[src/rtl/arbiter_pkg.sv]
// Shared arbiter helpers: index-width sizing and one-hot to
// binary conversion used by all arbiter flavours.
package arbiter_pkg;

  localparam int OH_MAX = 256;

  function automatic int clog2_min1(input int n);
    return (n <= 1) ? 1 : $clog2(n);
  endfunction

  // Left-aligned one-hot in, position out; OR of set indices
  // is exact for one-hot and 0 for an all-zero vector.
  function automatic int unsigned onehot_to_idx(
    input logic [0:OH_MAX-1] oh
  );
    int unsigned res;
    res = 0;
    for (int unsigned i = 0; i < OH_MAX; i++)
      if (oh[i]) res = res | i;
    return res;
  endfunction

endpackage

[src/rtl/arbiter_n_if.sv]
// Request/grant bundle between requesters and arbiter_n,
// carrying both the combinational and the registered result.
interface arbiter_n_if
  import arbiter_pkg::*;
#(
  parameter int N  = 4,
  parameter int IW = clog2_min1(N)
);

  logic [0:N-1]  r;
  logic [0:N-1]  g;
  logic          any;
  logic [IW-1:0] idx;
  logic [0:N-1]  g_q;
  logic          any_q;
  logic [IW-1:0] idx_q;

  modport master (
    output r,
    input  g, any, idx,
    input  g_q, any_q, idx_q
  );

  modport slave (
    input  r,
    output g, any, idx,
    output g_q, any_q, idx_q
  );

endinterface

[src/rtl/arb_prio_enc.sv]
// Combinational fixed-priority encoder, bit 0 highest:
// prefix-OR chain gives the grant, then one-hot to index.
module arb_prio_enc
  import arbiter_pkg::*;
#(
  parameter  int N  = 4,
  localparam int IW = clog2_min1(N)
) (
  input  logic [0:N-1]  r,
  output logic [0:N-1]  g,
  output logic          any,
  output logic [IW-1:0] idx
);

  logic [0:N-1]        seen;
  logic [0:OH_MAX-1]   pad;

  // seen[i]: some higher-priority bit j < i is requesting
  always_comb begin
    seen = '0;
    for (int i = 1; i < N; i++)
      seen[i] = seen[i-1] | r[i-1];
  end

  assign g   = r & ~seen;
  assign any = |r;

  always_comb begin
    pad        = '0;
    pad[0:N-1] = g;
  end

  assign idx = IW'(onehot_to_idx(pad));

endmodule

[src/rtl/arbiter_n.sv]
// N-way fixed-priority arbiter with zero-latency grant and
// a registered copy of the same result.
module arbiter_n
  import arbiter_pkg::*;
#(
  parameter  int N  = 4,
  localparam int IW = clog2_min1(N)
) (
  input logic        clk,
  input logic        rst,
  arbiter_n_if.slave bus
);

  logic [0:N-1]  g;
  logic          any;
  logic [IW-1:0] idx;

  arb_prio_enc #(.N(N)) u_enc (
    .r   (bus.r),
    .g   (g),
    .any (any),
    .idx (idx)
  );

  assign bus.g   = g;
  assign bus.any = any;
  assign bus.idx = idx;

  always_ff @(posedge clk) begin
    if (rst) begin
      bus.g_q   <= '0;
      bus.any_q <= 1'b0;
      bus.idx_q <= '0;
    end else begin
      bus.g_q   <= g;
      bus.any_q <= any;
      bus.idx_q <= idx;
    end
  end

endmodule

[src/flat_wrapper.sv]
// flat-port wrapper written by rule: the top's interface ports become plain ports
module arbiter_n_flat import arbiter_pkg::*;
#(
  parameter  int N  = 4,
  localparam int IW = clog2_min1(N)
)
  (clk, rst, bus_r, bus_g, bus_any, bus_idx, bus_g_q, bus_any_q, bus_idx_q);
  arbiter_n_if #(.N(N)) bus_i ();
  input logic clk;
  input logic rst;
  input wire logic [$bits(bus_i.r)-1:0] bus_r;
  output wire logic [$bits(bus_i.g)-1:0] bus_g;
  output wire logic [$bits(bus_i.any)-1:0] bus_any;
  output wire logic [$bits(bus_i.idx)-1:0] bus_idx;
  output wire logic [$bits(bus_i.g_q)-1:0] bus_g_q;
  output wire logic [$bits(bus_i.any_q)-1:0] bus_any_q;
  output wire logic [$bits(bus_i.idx_q)-1:0] bus_idx_q;
  assign bus_i.r = bus_r;
  assign bus_g = bus_i.g;
  assign bus_any = bus_i.any;
  assign bus_idx = bus_i.idx;
  assign bus_g_q = bus_i.g_q;
  assign bus_any_q = bus_i.any_q;
  assign bus_idx_q = bus_i.idx_q;
  arbiter_n #(.N(N)) u_core (.clk(clk), .rst(rst), .bus(bus_i));
endmodule
[config.mk]
export PLATFORM = asap7
export DESIGN_NAME = arbiter_n_flat
export DESIGN_NICKNAME = d
export VERILOG_FILES = /design/src/rtl/arbiter_pkg.sv /design/src/rtl/arbiter_n_if.sv /design/src/rtl/arb_prio_enc.sv /design/src/rtl/arbiter_n.sv /design/src/flat_wrapper.sv
export SDC_FILE = /design/constraint.sdc
export NUM_CORES = 1
export LEC_CHECK = 0
export BUFFER_PORTS_ARGS = -buffer_cell BUFx2_ASAP7_75t_R
export CAP_MARGIN = 25
export CELL_PAD_IN_SITES_DETAIL_PLACEMENT = 2
export CELL_PAD_IN_SITES_GLOBAL_PLACEMENT = 2
export CORE_MARGIN = 2
export CORE_UTILIZATION = 25
export CORNER = BC
export DETAILED_ROUTE_END_ITERATION = 10
export GPL_TIMING_DRIVEN = 0
export HOLD_SLACK_MARGIN = 5.0
export PLACE_DENSITY = 0.86
export SLEW_MARGIN = 20
export SYNTH_ARGS = -nofsm -noshare
export SYNTH_HDL_FRONTEND = slang
export SYNTH_SLANG_ARGS = --single-unit
[constraint.sdc]
# times in ps, capacitances in fF
create_clock -name clk -period 220 [get_ports clk]
set_clock_uncertainty 10 [all_clocks]
set_input_delay 44 -clock clk [delete_from_list [all_inputs] [get_ports clk]]
set_output_delay 44 -clock clk [all_outputs]
set_load 5 [all_outputs]
==> key figures <==
Clock network
  – CTS hold repair buffers: 0
  – Max H-tree Level: 1
  – Clk root buf: BUFx2
  – Clk sinks: 7
  – Max Root-Sink Buffers: 2
  – Clock buffers created by TritonCTS: 3
  – Resize count post-CTS: 0
  – CTS tree: built
  – CTS clock-pin slew for the worst setup and hold paths: about 10 ps
  – Postcts setup bufs: 0

Placement
  – DP Cell Count: 86
  – RD Place Congestion: 0.478
  – DP Area: about 6.6 um^2
  – DP Worst Slack: 47.6 ps
  – Port bufs: 18
  – DP HPWL: 95.1 um

Worst setup path
  – Setup crit end kind: primary output
  – CP Max Fanout: 6
  – Arr. time, crit path: 118 ps
  – Critical path class: primary input to primary output
  – Setup crit start kind: primary input
  – Data required, critical path: 166 ps

Synth
  – Xor and xnor area share after synthesis: 0%
  – Mapped cell area: 4.43 um^2
  – Compound-Gate Fraction of Synth Area: 6.91%
  – Simple logic cell fraction of the synthesized area: approximately 30%
  – Distinct cells, synth: 14
  – Adder-cell area share of the yosys netlist: 0%
  – Sequential area share after synthesis: 46.1%
  – Cells after Synth: 38
  – Ys Warns: 1
  – Largest family of logic cells by synthesized area: simple AND/OR/NAND/NOR gates
  – Yosys reg bits: 7
  – Largest cells by area after synthesis: DFFHQNx1, INVx1, AND2x2
  – Dominant cell type by area after synthesis: DFFHQNx1
  – Syn_nets: 44
  – Syn_area_per_cell: around 0.12 um^2
  – Yosys top cell area share: between 40% and 50%

Floorplan
  – Die width: just over 8 um
  – Core area: 16.8 um^2
  – Row count: 15
  – Die height: around 8.2 um
  – Total die area: between 60 and 70 um^2
  – Initial Utilization: a little over a quarter
  – IO Pins: 20

STA
  – Final Slew Violations: 0
  – Hold slack: ~16 ps
  – Total negative slack: 0 ps
  – Slew @ Worst Pin: between 20 and 25 ps
  – Final Hold Fails: 0
  – Slew HR: roughly 93%
  – RSZ-0062 raised after global routing: false
  – Period utilization: ~78%
  – Endpoints failing setup: 0
  – Minimum clock period: between 150 and 200 ps
  – Final setup margin: 47.7 ps
  – Max frequency: 5.81 GHz

Global route
  – GRT overflow: 0
  – Vias in the first global route: 372
  – Pin count of the biggest net entering global routing: 8
  – GR Util All Layers: 2.17%
  – First-pass GRT wire length: ~170 um

Layout
  – Final Instance Area: slightly below 7 um^2
  – Diode count: 0
  – FF+latch area: just over 2 um^2
  – Nets: between 60 and 70
  – Fraction of layout cells with a size suffix above 1: around half
  – Area growth syn-to-layout: 55.9%
  – Area occupied by multi-input gates: between 1.5 and 2 um^2
  – Fillers: 130
  – Util after Layout: between 40 and 50%
  – Finished Layout Cells: 90

Route
  – Vias: 350
  – Via density per instance: 3.89
  – Initial DRC Count: 4
  – DRC: 0
  – DRT antenna net count: 0
  – DR pass1 iterations: 2
  – Total length of routed wires: 103 um
  – Routed length per instance: ~1.1 um

Worst hold path
  – Hold Crit Endpoint: u_core.bus.idx_q[0]$_SDFF_PP0_
  – HP Class: primary input to flip-flop
  – Hold Startpoint: rst
  – Hold depth: 2

Pwr
  – Worst vdd ir: ~3.0 mV
  – Power Density: 16800 nW/um^2
  – P_leak: 3.85 nW
  – Pwr Total: 0.116 mW

Outcome
  – Status: completed

Run
  – Maxcap violations: 0
## how the worst max path moves through the flow
stage | endpoint | slack, ps | from | cells past startpoint
after floorplan | bus_g[0] | 66 | bus_r[3] | 3
after global placement | bus_any | 48 | bus_r[2] | 3
after detailed placement | bus_any | 48 | bus_r[2] | 3
after CTS | bus_any | 47 | bus_r[2] | 3
after global routing | bus_idx[0] | 45 | bus_r[1] | 5
final | bus_any | 48 | bus_r[2] | 3
## flip-flops by register name (all words and copies together) (netlist names)
signal / flops
u_core.bus.g_q: 4
u_core.bus.idx_q: 2
u_core.bus.any_q: 1
## layout by cell type (no fill, tap or decap), types with 2 or more instances in the layout
cell      count
OR3x1         2
NOR2x1        2
DFFHQNx1      7
AND3x1        3
BUFx2        23
AND2x2        3
INVx1        13
## layout make-up
cell class	count	area share, %
sequential	7	29.5
multi-input combinational	16	23.2
tap	30	12.7
inverter	13	8.23
timing repair buffer	18	19.0
buffer	2	3.16
clock buffer	4	4.22
## cells in the mapped netlist
master and number:
AND2x2 3, AND2x4 1, AND3x1 3, AO21x1 1, AOI21x1 1, BUFx2 1, BUFx6f 1, DFFHQNx1 7
INVx1 13, NOR2x1 2, NOR3x1 1, OA21x2 1, OR3x1 2, OR4x2 1
## cell families after synthesis
group	Yosys count
AND/OR/NAND/NOR	13
buffers and inverters	15
AO/OA/AOI/OAI	3
flip-flops	7
## worst max-delay path, stage by stage
cell   delay [ps]
BUFx2          17
OR4x2          35
BUFx2          21
## per-layer routing
| layer | global-route usage, % | wire (um) | vias up |
|---|---|---|---|
| M1 | - | - | 153 |
| M3 | 3.35 | 37 | 23 |
| M4 | 2.00 | 14 | 13 |
| M6 | 0 | 0 | 0 |
| M5 | 2.33 | 11 | 0 |
| M2 | 3.36 | 39 | 161 |
| M7 | 0 | 0 | - |
## power by group
part | switching (mW) | internal, mW | total (mW)
registers | 0.000545 | 0.0498 | 0.0504
logic | 0.0150 | 0.0101 | 0.0252
clock network | 0.0170 | 0.0239 | 0.0409
total | 0.0326 | 0.0838 | 0.116
Power figures use the tool's default switching activity.
